==> src/rtl/addsub_arbiter.sv <==
`default_nettype none
// ============================================================================
// Module   : addsub_arbiter
// Purpose  : Two-requester round-robin arbiter sharing one add/sub/neg/pass
//            datapath, with a valid/ready result handshake.
// Revision : 1.0 - initial release
// ============================================================================
module addsub_arbiter #(
  parameter int WIDTH = 16
) (
  input  logic             clk,
  input  logic             rst_n,
  input  logic             req0,
  input  logic [1:0]       op0,
  input  logic [WIDTH-1:0] a0,
  input  logic [WIDTH-1:0] b0,
  input  logic             req1,
  input  logic [1:0]       op1,
  input  logic [WIDTH-1:0] a1,
  input  logic [WIDTH-1:0] b1,
  output logic             gnt0,
  output logic             gnt1,
  output logic             res_valid,
  input  logic             res_ready,
  output logic             res_id,
  output logic [WIDTH-1:0] res,
  output logic             res_cout,
  output logic             res_ovf,
  output logic             busy
);

  localparam logic [1:0] c_IDLE = 2'd0;
  localparam logic [1:0] c_EXEC = 2'd1;
  localparam logic [1:0] c_RESP = 2'd2;

  localparam logic [1:0] c_OP_ADD  = 2'b00;
  localparam logic [1:0] c_OP_SUB  = 2'b01;
  localparam logic [1:0] c_OP_NEG  = 2'b10;
  localparam logic [1:0] c_OP_PASS = 2'b11;

  localparam logic [WIDTH-1:0] c_MIN_NEG = {1'b1, {(WIDTH-1){1'b0}}};

  logic [1:0]       r_state;
  logic             r_last;
  logic             r_id;
  logic [1:0]       r_op;
  logic [WIDTH-1:0] r_a;
  logic [WIDTH-1:0] r_b;
  logic             r_res_valid;
  logic             r_res_id;
  logic [WIDTH-1:0] r_res;
  logic             r_res_cout;
  logic             r_res_ovf;

  logic             w_idle;
  logic             w_pick1;
  logic             w_gnt0;
  logic             w_gnt1;
  logic [WIDTH-1:0] w_x;
  logic [WIDTH-1:0] w_y;
  logic             w_cin;
  logic [WIDTH:0]   w_sum;
  logic             w_cout;
  logic             w_ovf;

  // Requester 1 wins only when alone or when requester 0 held the last grant.
  assign w_idle  = (r_state == c_IDLE);
  assign w_pick1 = req1 && (!req0 || !r_last);
  assign w_gnt1  = w_idle && w_pick1;
  assign w_gnt0  = w_idle && req0 && !w_pick1;

  always_comb begin
    w_x   = r_a;
    w_y   = '0;
    w_cin = 1'b0;
    case (r_op)
      c_OP_ADD: begin
        w_x   = r_a;
        w_y   = r_b;
        w_cin = 1'b0;
      end
      c_OP_SUB: begin
        w_x   = r_a;
        w_y   = ~r_b;
        w_cin = 1'b1;
      end
      c_OP_NEG: begin
        w_x   = ~r_a;
        w_y   = '0;
        w_cin = 1'b1;
      end
      default: begin
        w_x   = r_a;
        w_y   = '0;
        w_cin = 1'b0;
      end
    endcase
  end

  assign w_sum = {1'b0, w_x} + {1'b0, w_y} + {{WIDTH{1'b0}}, w_cin};

  always_comb begin
    w_cout = w_sum[WIDTH];
    w_ovf  = 1'b0;
    case (r_op)
      c_OP_ADD: w_ovf = (r_a[WIDTH-1] == r_b[WIDTH-1]) && (w_sum[WIDTH-1] != r_a[WIDTH-1]);
      c_OP_SUB: w_ovf = (r_a[WIDTH-1] != r_b[WIDTH-1]) && (w_sum[WIDTH-1] != r_a[WIDTH-1]);
      c_OP_NEG: w_ovf = (r_a == c_MIN_NEG);
      c_OP_PASS: begin
        w_cout = 1'b0;
        w_ovf  = 1'b0;
      end
      default: w_ovf = 1'b0;
    endcase
  end

  always_ff @(posedge clk or negedge rst_n) begin
    if (!rst_n) begin
      r_state     <= c_IDLE;
      r_last      <= 1'b1;
      r_id        <= 1'b0;
      r_op        <= c_OP_ADD;
      r_a         <= '0;
      r_b         <= '0;
      r_res_valid <= 1'b0;
      r_res_id    <= 1'b0;
      r_res       <= '0;
      r_res_cout  <= 1'b0;
      r_res_ovf   <= 1'b0;
    end else begin
      case (r_state)
        c_IDLE: begin
          if (w_gnt0 || w_gnt1) begin
            r_id    <= w_gnt1;
            r_last  <= w_gnt1;
            r_op    <= w_gnt1 ? op1 : op0;
            r_a     <= w_gnt1 ? a1 : a0;
            r_b     <= w_gnt1 ? b1 : b0;
            r_state <= c_EXEC;
          end
        end
        c_EXEC: begin
          r_res       <= w_sum[WIDTH-1:0];
          r_res_cout  <= w_cout;
          r_res_ovf   <= w_ovf;
          r_res_id    <= r_id;
          r_res_valid <= 1'b1;
          r_state     <= c_RESP;
        end
        c_RESP: begin
          if (r_res_valid && res_ready) begin
            r_res_valid <= 1'b0;
            r_state     <= c_IDLE;
          end
        end
        default: begin
          r_res_valid <= 1'b0;
          r_state     <= c_IDLE;
        end
      endcase
    end
  end

  assign gnt0      = w_gnt0;
  assign gnt1      = w_gnt1;
  assign res_valid = r_res_valid;
  assign res_id    = r_res_id;
  assign res       = r_res;
  assign res_cout  = r_res_cout;
  assign res_ovf   = r_res_ovf;
  assign busy      = !w_idle;

endmodule
`default_nettype wire
==> config.mk <==
export PLATFORM = ihp-sg13g2
export DESIGN_NAME = addsub_arbiter
export DESIGN_NICKNAME = d
export VERILOG_FILES = /design/src/rtl/addsub_arbiter.sv
export SDC_FILE = /design/constraint.sdc
export NUM_CORES = 1
export LEC_CHECK = 0
export BUFFER_PORTS_ARGS = -buffer_cell sg13g2_buf_2
export CORE_ASPECT_RATIO = 1.75
export CORE_MARGIN = 22
export CORE_UTILIZATION = 50
export CTS_BUF_LIST = sg13g2_buf_4
export CTS_CLUSTER_DIAMETER = 80
export CTS_CLUSTER_SIZE = 7
export DETAILED_ROUTE_END_ITERATION = 10
export GPL_ROUTABILITY_DRIVEN = 0
export HOLD_SLACK_MARGIN = 0.05
export PLACE_DENSITY_LB_ADDON = 0.05
export SETUP_SLACK_MARGIN = 0.3
export SYNTH_ARGS = -nofsm -noshare
export SYNTH_HDL_FRONTEND = slang
export SYNTH_SLANG_ARGS = --single-unit
export TNS_END_PERCENT = 100
==> constraint.sdc <==
create_clock -name clk -period 2.5 [get_ports clk]
set_input_delay 0.5 -clock clk [delete_from_list [all_inputs] [get_ports clk]]
set_output_delay 0.5 -clock clk [all_outputs]
set_load 0.02 [all_outputs]
Yosys cells after proc, flatten, opt, wreduce, memory -nomap -nowiden
Cells that the tools add are included.
{"block": "word_totals", "mem_bits_rw": 0, "inputBits": 73, "wordCells": 59, "mem_bits_ro": 0, "regBits": 58, "output_inout_bits": 23, "n_memories": 0, "latch_bits": 0}
{"block": "classes", "muxes": 13, "n_addsub": 2, "n_eq_ne": 11, "multipliers": 0, "shift": 0, "magnitude_cmp": 0, "n_reduce_logical": 19, "bitwise_logic": 3, "n_div": 0}
{"operator": "2-to-1 mux 16 bit", "n": 3}
{"operator": "inverter 16 bit", "n": 2}
{"operator": "one-hot mux 16 bit (2 select lines)", "n": 1}
{"operator": "adder 16 x 16 -> 17 bit", "n": 1}
{"operator": "adder 17 x 1 -> 17 bit", "n": 1}
{"operator": "== test 16 bit (second input constant)", "n": 1}
{"operator": "logical AND 1 bit", "n": 7}
{"operator": "== test 2 bit (second input constant)", "n": 3}
{"operator": "2-to-1 mux 2 bit", "n": 3}
{"operator": "one-hot mux 2 bit (3 select lines)", "n": 1}
{"operator": "AND reduction 2 bit", "n": 3}
{"operator": "== test 2 x 1 -> 1 bit (second input constant)", "n": 2}
{"operator": "zero test 1 bit", "n": 4}
{"operator": "zero test 2 bit", "n": 2}
{"operator": "one-hot mux 1 bit (4 select lines)", "n": 1}
{"operator": "2-to-1 mux 1 bit", "n": 3}
{"operator": "one-hot mux 1 bit (3 select lines)", "n": 1}
{"operator": "logical OR 1 bit", "n": 2}
{"operator": "inequality test 1 bit", "n": 2}
{"operator": "inequality test 2 x 1 -> 1 bit (second input constant)", "n": 1}
{"operator": "inequality test 2 bit (second input constant)", "n": 1}
{"operator": "OR reduction 2 bit", "n": 1}
{"operator": "== test 1 bit", "n": 1}
{"operator": "inverter 1 bit", "n": 1}

Longest topological paths before layout
Gate-level depths: netlist (run 1).
{"block": "logic_depth", "ltp_word": 8, "depth_mapped": 11, "mapped_depth_nobuf": 9}

Least setup slack after synthesis (run 1)
No wires, ideal clock.
{"block": "synth_timing", "path_kind": "register to register", "startpoint": "reg r_a[2]", "endpoint": "reg r_res_ovf (netlist: res_ovf)", "t_arrival_ns": 1.358, "stages_incl_launch_ff": 12, "slack_ns": 1.004, "n_path_buf": 2, "setup_ns": 0.138, "synth_period_minus_slack_ns": 1.496, "required_time_ns": 2.362, "cell_sequence": "dfrbpq_1 -> buf_16 -> xor2_1 -> xnor2_1 -> o21ai_1 -> nand4_1 -> buf_4 -> a21oi_2 -> or2_1 -> a21oi_1 -> or3_1 -> a221oi_1"}
{"block": "synth_between", "elab_chain_cells": 7, "elab_cells_between_ends": 9, "cone_classes": "add/sub: 2; eq/ne: 2; mux: 2; bitwise: 1; reduce/logical: 2"}
{"element": "from (decl)", "line": "47", "rtl": "logic [WIDTH-1:0] r_a;"}
{"element": "from (signal assigned)", "line": "137", "rtl": "r_a <= w_gnt1 ? a1 : a0;"}
{"element": "inverter 16 bit", "line": "88", "rtl": "w_x = ~r_a;"}
{"element": "2-to-1 mux 16 bit", "line": "76", "rtl": "case (r_op)"}
{"element": "adder 16 x 16 -> 17 bit", "line": "100", "rtl": "assign w_sum = {1'b0, w_x} + {1'b0, w_y} + {{WIDTH{1'b0}}, w_cin};"}
{"element": "adder 17 x 1 -> 17 bit", "line": "100"}
{"element": "inequality test 1 bit", "line": "106, 107"}
{"element": "logical AND 1 bit, on equally long branches", "line": "107, 106"}
{"element": "one-hot mux 1 bit (4 select lines) *", "line": "105", "rtl": "case (r_op)"}
{"element": "to (signal assigned)", "line": "145", "rtl": "r_res_ovf <= w_ovf;"}
{"element": "to (decl)", "line": "53", "rtl": "logic r_res_ovf;"}
Every way passes the cells marked *; elsewhere a longest branch is shown, timed or not.
A chain may end at the register's enable or synchronous reset.

Final worst setup path (run 1)
{"block": "layout_timing", "startpoint": "reg r_op[0]", "endpoint": "reg r_res_cout (netlist: res_cout)"}
{"block": "layout_between", "elab_chain_cells": 5, "elab_cells_between_ends": 11, "cone_classes": "add/sub: 2; eq/ne: 3; mux: 4; reduce/logical: 2"}
{"element": "from (decl)", "line": "46", "rtl": "logic [1:0] r_op;"}
{"element": "from (signal assigned)", "line": "122", "rtl": "r_op <= c_OP_ADD;"}
{"element": "from (signal assigned)", "line": "136", "rtl": "r_op <= w_gnt1 ? op1 : op0;"}
{"element": "== test 2 x 1 -> 1 bit, or another cell as far along", "line": "76"}
{"element": "one-hot mux 16 bit (2 select lines), or another cell as far along", "line": "76"}
{"element": "adder 16 x 16 -> 17 bit or 2-to-1 mux 1 bit (tied branches)", "line": "100, 76"}
{"element": "adder 17 x 1 -> 17 bit", "line": "100"}
{"element": "2-to-1 mux 1 bit *", "line": "105"}
{"element": "to (signal assigned)", "line": "144", "rtl": "r_res_cout <= w_cout;"}
{"element": "to (decl)", "line": "52", "rtl": "logic r_res_cout;"}
Marks and branches as above.

==> flow_metrics.env, run 1 <==
export IMPL_outcome="complete, but fails checks"
export IMPL_violations="max-fanout violations"
export IMPL_drv_slew=0
export IMPL_ant_nets=0
export IMPL_route_metal4_wl_um=986
export IMPL_dp_cells=704
export IMPL_ys_warn_count=1
export IMPL_fmax_mhz=504
export IMPL_drive_gt1_share_pct=16.8
export IMPL_whs_ns=0.282
export IMPL_clk_path_buf_depth=2
export IMPL_synth_seq_cells=58
export IMPL_reg2reg_from="r_op[0]$_DFFE_PN0P_"
export IMPL_synth_avg_cell_area_um2=13.6
export IMPL_grt_usage_pct=8.62
export IMPL_worstPathRequired_ns=2.66
export IMPL_synthesis_area_um2=8060
export IMPL_io_pins=96
export IMPL_fin_skew_ns=0.00969
export IMPL_rsz0062_at_grt="no"
export IMPL_synth_comb_area_leader="compound AO/OA/AOI/OAI gates"
export IMPL_setup_viol=0
export IMPL_cts_buffers=17
export IMPL_die_w_um=140
export IMPL_synth_mux_area_share_pct=1.13
export IMPL_io_buffers=95
export IMPL_max_slew_margin_rel_pct=83.9
export IMPL_fp_coreArea_um2=15900
export IMPL_drt_iter0_drc=267
export IMPL_cp_start_kind="flop"
export IMPL_final_cell_mix="buf_2, o21ai_1, buf_1"
export IMPL_critPathLaunch="r_op[0]$_DFFE_PN0P_"
export IMPL_die_y_um=212
export IMPL_tightest_slew_ns=0.403
export IMPL_antenna_cells=0
export IMPL_htree_levels=4
export IMPL_grt_overflow_total=0
export IMPL_clkTransAtPathRegs_ns=0.04
export IMPL_avgRoutedWirePerCell_um=25.1
export IMPL_vias_per_cell=6.19
export IMPL_maxCapViolCount=0
export IMPL_final_common_cell="buf_2"
export IMPL_synth_cell_type_count=32
export IMPL_synth_simple_gate_area_share_pct=19.5
export IMPL_die_area_um2=29700
export IMPL_hpwl_um=14800
export IMPL_synthCells=593
export IMPL_ir_worst_vdd_v=0.00263
export IMPL_synth_compound_area_share_pct=24.2
export IMPL_wl_metal3_um=7880
export IMPL_antenna_found_initial=0
export IMPL_reg2reg_slack_ns=0.51
export IMPL_final_cells=727
export IMPL_synth_xor_area_share_pct=9.73
export IMPL_nets=796
export IMPL_routed_wl_um=18200
export IMPL_crit_type="reg2reg"
export IMPL_hold_viol=0
export IMPL_finalCritPeriodShare_pct=79.4
export IMPL_pwr_density_cell_nw_per_um2=190
export IMPL_cts_root_buf="buf_4"
export IMPL_area_delta_synth_final_pct=13.1
export IMPL_first_pass_iters=4
export IMPL_placementRows=44
export IMPL_worstPathArrival_ns=2.14
export IMPL_ys_flop_type="dfrbpq_1"
export IMPL_cts_tree="built"
export IMPL_wl_metal2_um=9290
export IMPL_min_path_type="reg2reg"
export IMPL_grt_start_max_net_pins=17
export IMPL_grt_first_pass_wirelength_um=28400
export IMPL_final_setup_tns_ns=0
export IMPL_worstSetupEndpointType="flop"
export IMPL_start_util_pct=50.7
export IMPL_crit_fanout=8
export IMPL_ys_seq_area_share_pct=35.3
export IMPL_static_leakage_power_uw=0.457
export IMPL_hp_start="res[10]$_DFFE_PN0P_"
export IMPL_synth_nets=666
export IMPL_insertion_delay_ns=0.29
export IMPL_cts_setup_buffers=0
export IMPL_drv_fanout=1
export IMPL_clock_sinks=58
export IMPL_drcViolationCount=0
export IMPL_num_vias=4498
export IMPL_post_route_min_period_ns=1.99
export IMPL_tap_cells=0
export IMPL_grt_pass1_vias=4459
-- path summary, 6_finish.rpt --
check                                       end  depth (start not counted)
min in group asynchronous   r_a[11]$_DFFE_PN0P_                          1
max                        res_cout$_DFFE_PN0P_                         12
min                         res[10]$_DFFE_PN0P_                          2
min reg2reg                 res[10]$_DFFE_PN0P_                          2
max in group asynchronous    res[0]$_DFFE_PN0P_                          3
max reg2reg                res_cout$_DFFE_PN0P_                         12
-- state kept, by name (all words and copies together), names as in the netlist --
name       flops
r_a           16
r_b           16
res           16
r_op           2
r_state        2
r_id           1
r_last         1
res_cout       1
res_id         1
res_ovf        1
res_valid      1
-- cells in the mapped netlist, types with 12 or more instances --
| cell | number | share of area (%) |
|---|---|---|
| nor2_1 | 52 | 4.7 |
| inv_1 | 35 | 2.4 |
| a21oi_1 | 35 | 3.9 |
| dfrbpq_1 | 58 | 35 |
| a22oi_1 | 44 | 5.9 |
| xnor2_1 | 27 | 4.9 |
| buf_1 | 27 | 2.4 |
| o21ai_1 | 91 | 10 |
| nand2_1 | 58 | 5.2 |
| xor2_1 | 27 | 4.9 |
| nand3_1 | 12 | 1.4 |
| nor2b_1 | 21 | 2.4 |
| buf_2 | 12 | 1.4 |
-- metrics by stage --
step / power [µW] / setup slack (ns) / cell area [µm²] / util (%)
global route: 1790 / 0.338 / 9110 / 57.4
finish: 1730 / 0.514 / 9110 / 57.4
global placement: 1250 / 0.552 / 8830 / 55.6
detailed placement: 1250 / 0.442 / 8830 / 55.6
CTS: 1750 / 0.433 / 9110 / 57.3
floorplan: 1200 / 1.00 / 8060 / -
-- layer usage --
| metal | GRT usage (%) | part of all wire [%] | up-vias |
|---|---|---|---|
| Metal3 | 13.0 | 43 | 121 |
| Metal2 | 22.3 | 51 | 2033 |
| Metal5 | 0 | 0.41 | - |
| Metal1 | - | - | 2338 |
| Metal4 | 0.253 | 5.4 | 6 |
-- report_power, final --
part | switching, µW | internal, µW
Clock | 236 | 254
Sequential | 0 | 1190
Combinational | 22.3 | 30.6
Total | 258 | 1470
-- repair_timing --
item                       4_1_cts  5_1_grt
setup endpoints to repair        0        3
hold endpoints to repair         0        0
hold buffers                     0        0
resized for setup                0        2
-- worst max-delay path, cell delays in order, from the launching register on --
cell      delay (ns)
dfrbpq_1        0.23
buf_1           0.16
buf_2           0.16
buf_1           0.15
buf_1           0.15
buf_2           0.15
xor2_1          0.14
xnor2_1         0.17
nand2_1         0.10
or2_1           0.12
o21ai_1         0.13
a22oi_1         0.11
o21ai_1         0.10
-- layout make-up --
type                       count  area (µm²)
clock inverter                 6        32.7
inverter                      37         209
fill                         935        6770
timing repair buffer         166        1390
sequential                    58        2840
clock buffer                  17         247
multi-input combinational    443        4400
-- kinds of logic after synthesis --
logic type | count (synthesis)
AOI/OAI and AO/OA | 194
buffers and inverters | 92
and+or+nand+nor | 190
xor gates and xnor gates | 54
muxes | 5
DFF | 58
Note: power is estimated with default switching activity, not from simulation.
==> run 2, diff against run 1 <==
clock period = 1.7 ns   (was 2.5 ns; I/O delays follow)
==> run 2 against run 1 <==
Against the previous run: register-to-register slack worse by 0.48 ns; critical path type unchanged; global-route usage rose by 0.58 points; the run still ends with max-fanout violations unresolved; total power is 49% higher; worst setup slack got worse by 0.48 ns; highest routed layer is now Metal4; largest cell class unchanged.
==> flow_metrics.env, run 2 (synthesized netlist as in run 1, its figures left out) <==
export IMPL_fillers=920
export IMPL_worstPathRequired_ns=1.86
export IMPL_max_slew_margin_rel_pct=90.7
export IMPL_critPathLaunch="r_op[0]$_DFFE_PN0P_"
export IMPL_insertion_delay_ns=0.29
export IMPL_rsz0062_at_grt="yes"
export IMPL_p_total_uw=2580
export IMPL_maxCapViolCount=0
export IMPL_clk_path_buf_depth=2
export IMPL_crit_fanout=7
export IMPL_hp_start="b1[6]"
export IMPL_die_w_um=140
export IMPL_ant_nets=0
export IMPL_grt_overflow_total=0
export IMPL_finalCritPeriodShare_pct=97.8
export IMPL_power_share_clock_pct=29.2
export IMPL_hold_depth=3
export IMPL_setup_ws_ns=0.0377
export IMPL_rr_worst_depth=12
export IMPL_violations="max-fanout violations"
export IMPL_antenna_cells=0
export IMPL_p_sw_share_pct=15.5
export IMPL_final_cells=807
export IMPL_nets=867
export IMPL_preCtsSetupSlack_ns=-0.0124
export IMPL_avgRoutedWirePerCell_um=24.3
export IMPL_placementRows=44
export IMPL_clkTransAtPathRegs_ns=0.04
export IMPL_fin_skew_ns=0.0126
export IMPL_crit_type="reg2reg"
export IMPL_combPwrFrac_pct=3.1
export IMPL_vias_per_cell=5.93
export IMPL_route_metal4_wl_um=1020
export IMPL_pwr_density_cell_nw_per_um2=255
export IMPL_gr_usage_metal2_pct=24.3
export IMPL_tap_cells=0
export IMPL_grt_first_pass_wirelength_um=30300
export IMPL_regArea_um2=2860
export IMPL_outcome="complete, but fails checks"
export IMPL_fp_coreArea_um2=15900
export IMPL_static_leakage_power_uw=0.409
export IMPL_p_int_uw=2180
export IMPL_routed_wl_um=19600
export IMPL_clock_sinks=58
export IMPL_final_cell_mix="buf_2, buf_1, o21ai_1"
export IMPL_drv_slew=0
export IMPL_setup_viol=0
export IMPL_tightest_slew_ns=0.232
export IMPL_grt_usage_pct=9.20
export IMPL_drive_gt1_share_pct=23.8
export IMPL_fmax_mhz=602
export IMPL_cts_tree="built"
export IMPL_area_delta_synth_final_pct=25.5
export IMPL_drv_fanout=1
export IMPL_hold_viol=0
export IMPL_io_pins=96
export IMPL_hpwl_um=15800
export IMPL_use_metal4_pct=0.411
export IMPL_antenna_found_initial=0
export IMPL_ir_worst_vdd_v=0.00309
export IMPL_grt_start_max_net_pins=17
export IMPL_min_path_type="in2reg"
export IMPL_drcViolationCount=0
export IMPL_p_sw_uw=400
export IMPL_io_buffers=95
export IMPL_use_metal3_pct=13.4
export IMPL_drt_iter0_drc=358
export IMPL_die_area_um2=29700
export IMPL_first_pass_iters=4
export IMPL_reg2reg_from="r_op[0]$_DFFE_PN0P_"
export IMPL_cts_root_buf="buf_4"
export IMPL_busiest_layer="Metal2"
export IMPL_start_util_pct=50.7
export IMPL_multi_input_area_um2=4500
export IMPL_worstPathArrival_ns=1.82
export IMPL_final_common_cell="buf_2"
export IMPL_grt_pass1_vias=4715
export IMPL_die_y_um=212
export IMPL_cp_start_kind="flop"
export IMPL_post_route_min_period_ns=1.66
export IMPL_num_vias=4786
export IMPL_cts_buffers=17
export IMPL_pwr_share_seq_pct=67.7
export IMPL_htree_levels=4
export IMPL_wl_metal3_um=8220
export IMPL_dp_cells=743
export IMPL_wl_metal2_um=10400
export IMPL_worstSetupEndpointType="flop"
## run 2: final cells by class
type / count / area share [%]
clock inverter: 15 / 0.807
inverter: 37 / 2.06
sequential: 58 / 28.3
timing repair buffer: 237 / 21.9
clock buffer: 17 / 2.44
multi-input combinational: 443 / 44.5
## run 2: power groups by stage
stage                     Combinational, µW  Clock [µW]  Sequential (µW)
after global placement                 77.1           0             1770
after global routing                   86.1         834             1740
after detailed placement               78.9           0             1770
final                                  79.9         755             1750
after CTS                              79.9         770             1750
after floorplan                       0.871           0             1770
## run 2: timing repair
| action | 4_1_cts | 5_1_grt |
|---|---|---|
| gates resized for setup | 37 | 26 |
| setup endpoints to repair | 15 | 25 |
| pin swaps | 26 | 19 |
| hold buffers | 0 | 0 |
| cloned | 0 | 0 |
| setup buffers | 17 | 15 |
## run 2: worst max-delay path: stages, from the launching register on
cell and delay (ns):
dfrbpq_2 0.22, buf_8 0.09, nor2b_2 0.08, o21ai_1 0.12
nand4_1 0.19, nand4_1 0.11, buf_4 0.12, buf_1 0.08
a21oi_2 0.06, or2_1 0.14, a21o_1 0.14, xnor2_1 0.10
o21ai_1 0.08
## run 2: layer usage
layer / part of all wire [%] / up-vias
Metal5: 0 / -
Metal3: 42 / 142
Metal1: - / 2482
Metal2: 53 / 2162
Metal4: 5.2 / 0
## run 2: worst paths after layout
path                       slack (ns)                   to
max                              0.04  res[11]$_DFFE_PN0P_
max reg2reg                      0.04  res[11]$_DFFE_PN0P_
min reg2reg                      0.28  res[10]$_DFFE_PN0P_
min in group asynchronous        0.44   r_last$_DFFE_PN1P_
min                              0.21   r_b[6]$_DFFE_PN0P_
max in group asynchronous        0.99   res[0]$_DFFE_PN0P_
## run 2: stage by stage
stage               setup TNS, ns  hold slack, ns  instance area [µm²]  util (%)
floorplan                       0           0.283                 8090         -
global placement                0           0.270                 9250      58.2
detailed placement        -0.0124           0.277                 9250      58.2
CTS                             0           0.194                 9860      62.1
global route               -0.716           0.167                10100      63.7
finish                          0           0.210                10100      63.7
==> run 3, diff against run 2 <==
==> constraint.sdc (replaced) <==
create_clock -name clk -period 1.7 [get_ports clk]
set_input_delay 0.17 -clock clk [delete_from_list [all_inputs] [get_ports clk]]
set_output_delay 0.17 -clock clk [all_outputs]
set_load 0.02 [all_outputs]
==> run 3 against run 2 <==
Against the previous run: routed wire length fell by 0.28%; the run still ends with max-fanout violations unresolved; final cell count grew 1.4%; hold slack got worse by 0.14 ns; maximum frequency is 0.13% lower; die area is the same; sequential cell count did not move; utilization rose by 1.2 points; total power increased by 1.2%; clock-buffer cell count unchanged; clock skew down 0.00093 ns; non-clock buffer count rose by 11; sequential power hardly changed.
==> flow_metrics.env, run 3 (synthesized netlist as in run 1, its figures left out) <==
export IMPL_fmax_mhz=601
export IMPL_num_vias=4824
export IMPL_insertion_delay_ns=0.30
export IMPL_area_delta_synth_final_pct=28.0
export IMPL_grt_start_max_net_pins=17
export IMPL_crit_fanout=8
export IMPL_hold_viol=0
export IMPL_drive_gt1_share_pct=22.9
export IMPL_pwr_density_cell_nw_per_um2=253
export IMPL_start_util_pct=50.7
export IMPL_clkTransAtPathRegs_ns=0.04
export IMPL_post_route_min_period_ns=1.66
export IMPL_vias_per_cell=5.90
export IMPL_fp_coreArea_um2=15900
export IMPL_worstPathArrival_ns=1.82
export IMPL_die_y_um=212
export IMPL_avgRoutedWirePerCell_um=23.9
export IMPL_cts_tree="built"
export IMPL_design_area_um2=10300
export IMPL_p_total_uw=2610
export IMPL_drv_slew=0
export IMPL_first_pass_iters=5
export IMPL_htree_levels=4
export IMPL_cts_root_buf="buf_4"
export IMPL_clock_sinks=58
export IMPL_cts_buffers=17
export IMPL_drv_fanout=1
export IMPL_static_leakage_power_uw=0.404
export IMPL_grt_usage_pct=9.18
export IMPL_dpl_cell_area_um2=9210
export IMPL_antenna_found_initial=0
export IMPL_io_buffers=95
export IMPL_final_common_cell="buf_2"
export IMPL_final_cell_mix="buf_2, o21ai_1, buf_1"
export IMPL_io_pins=96
export IMPL_maxCapViolCount=0
export IMPL_tap_cells=0
export IMPL_antenna_cells=0
export IMPL_drcViolationCount=0
export IMPL_min_path_type="in2reg"
export IMPL_hpwl_um=15500
export IMPL_worstSetupEndpointType="flop"
export IMPL_grt_pass1_vias=4665
export IMPL_outcome="complete, but fails checks"
export IMPL_crit_type="reg2reg"
export IMPL_fin_skew_ns=0.0116
export IMPL_die_area_um2=29700
export IMPL_die_w_um=140
export IMPL_worstPathRequired_ns=1.85
export IMPL_clk_path_buf_depth=2
export IMPL_placementRows=44
export IMPL_drt_iter0_drc=340
export IMPL_max_slew_margin_rel_pct=91.2
export IMPL_grt_overflow_total=0
export IMPL_rsz0062_at_grt="yes"
export IMPL_finalCritPeriodShare_pct=97.9
export IMPL_tightest_slew_ns=0.221
export IMPL_preCtsSetupSlack_ns=-0.0160
export IMPL_setup_viol=0
export IMPL_nets=878
export IMPL_violations="max-fanout violations"
export IMPL_routed_wl_um=19600
export IMPL_cp_start_kind="flop"
export IMPL_grt_first_pass_wirelength_um=30300
export IMPL_setup_ws_ns=0.0356
export IMPL_ant_nets=0
export IMPL_fillers=880
export IMPL_ir_worst_vdd_v=0.00471
run 3: changes by cell type in the layout (fill, tap and decap cells not counted), sizes merged:
cell / delta
buf: -9
dlygate4sd3: +20
run 3: final cells by class:
| type | instances | area, µm² | share of cell area, % |
|---|---|---|---|
| clock inverter | 15 | 81.6 | 0.791 |
| inverter | 37 | 212 | 2.06 |
| clock buffer | 17 | 247 | 2.39 |
| multi-input combinational | 443 | 4470 | 43.4 |
| sequential | 58 | 2860 | 27.7 |
| timing repair buffer | 248 | 2440 | 23.7 |
run 3: repair_timing:
item                       4_1_cts  5_1_grt
hold buffers                    13        7
gates resized for setup         42       14
hold endpoints to repair        12        7
setup buffers                   16       10
pin swaps                       25       27
setup endpoints to repair       16       24
run 3: per-stage QoR:
step | util (%) | setup TNS, ns | cells | hold slack [ns]
2_1_floorplan | - | 0 | 593 | 0.266
3_3_place_gp | 58.0 | -0.0598 | 740 | 0.271
3_5_place_dp | 58.0 | -0.0231 | 740 | 0.275
4_1_cts | 63.3 | 0 | 801 | 0.0517
5_1_grt | 64.9 | -0.315 | 818 | 0.0518
6_report | 64.9 | 0 | 818 | 0.0713
run 3: final timing paths:
kind	start	endpoint	slack (ns)	depth (start not counted)
min in group asynchronous	rst_n	r_a[10]$_DFFE_PN0P_	0.10	1
max	r_op[0]$_DFFE_PN0P_	res_ovf$_DFFE_PN0P_	0.04	12
min	a0[0]	r_a[0]$_DFFE_PN0P_	0.07	3
max reg2reg	r_op[0]$_DFFE_PN0P_	res_ovf$_DFFE_PN0P_	0.04	12
max in group asynchronous	rst_n	r_b[2]$_DFFE_PN0P_	1.14	3
min reg2reg	res[0]$_DFFE_PN0P_	res[0]$_DFFE_PN0P_	0.28	2
run 3: report_power, final:
part | internal (µW) | total (µW) | switching, µW
Combinational | 70.2 | 107 | 36.9
Clock | 389 | 759 | 370
Sequential | 1750 | 1750 | 0
run 3: metal layers:
layer,GRT usage [%],wire [µm],vias up
Metal1,-,-,2516
Metal2,24.6,10600,2143
Metal3,13.2,7940,163
Metal4,0.300,983,2
Metal5,0,4,-
run 3: worst max-delay path, stage by stage (launching register included):
cell	delay, ns
dfrbpq_2	0.22
buf_8	0.10
nor2b_2	0.08
o21ai_1	0.12
nand4_1	0.20
nand4_1	0.10
buf_4	0.13
a21oi_2	0.07
buf_1	0.07
o21ai_1	0.12
a21o_1	0.14
a21oi_2	0.05
a221oi_1	0.13
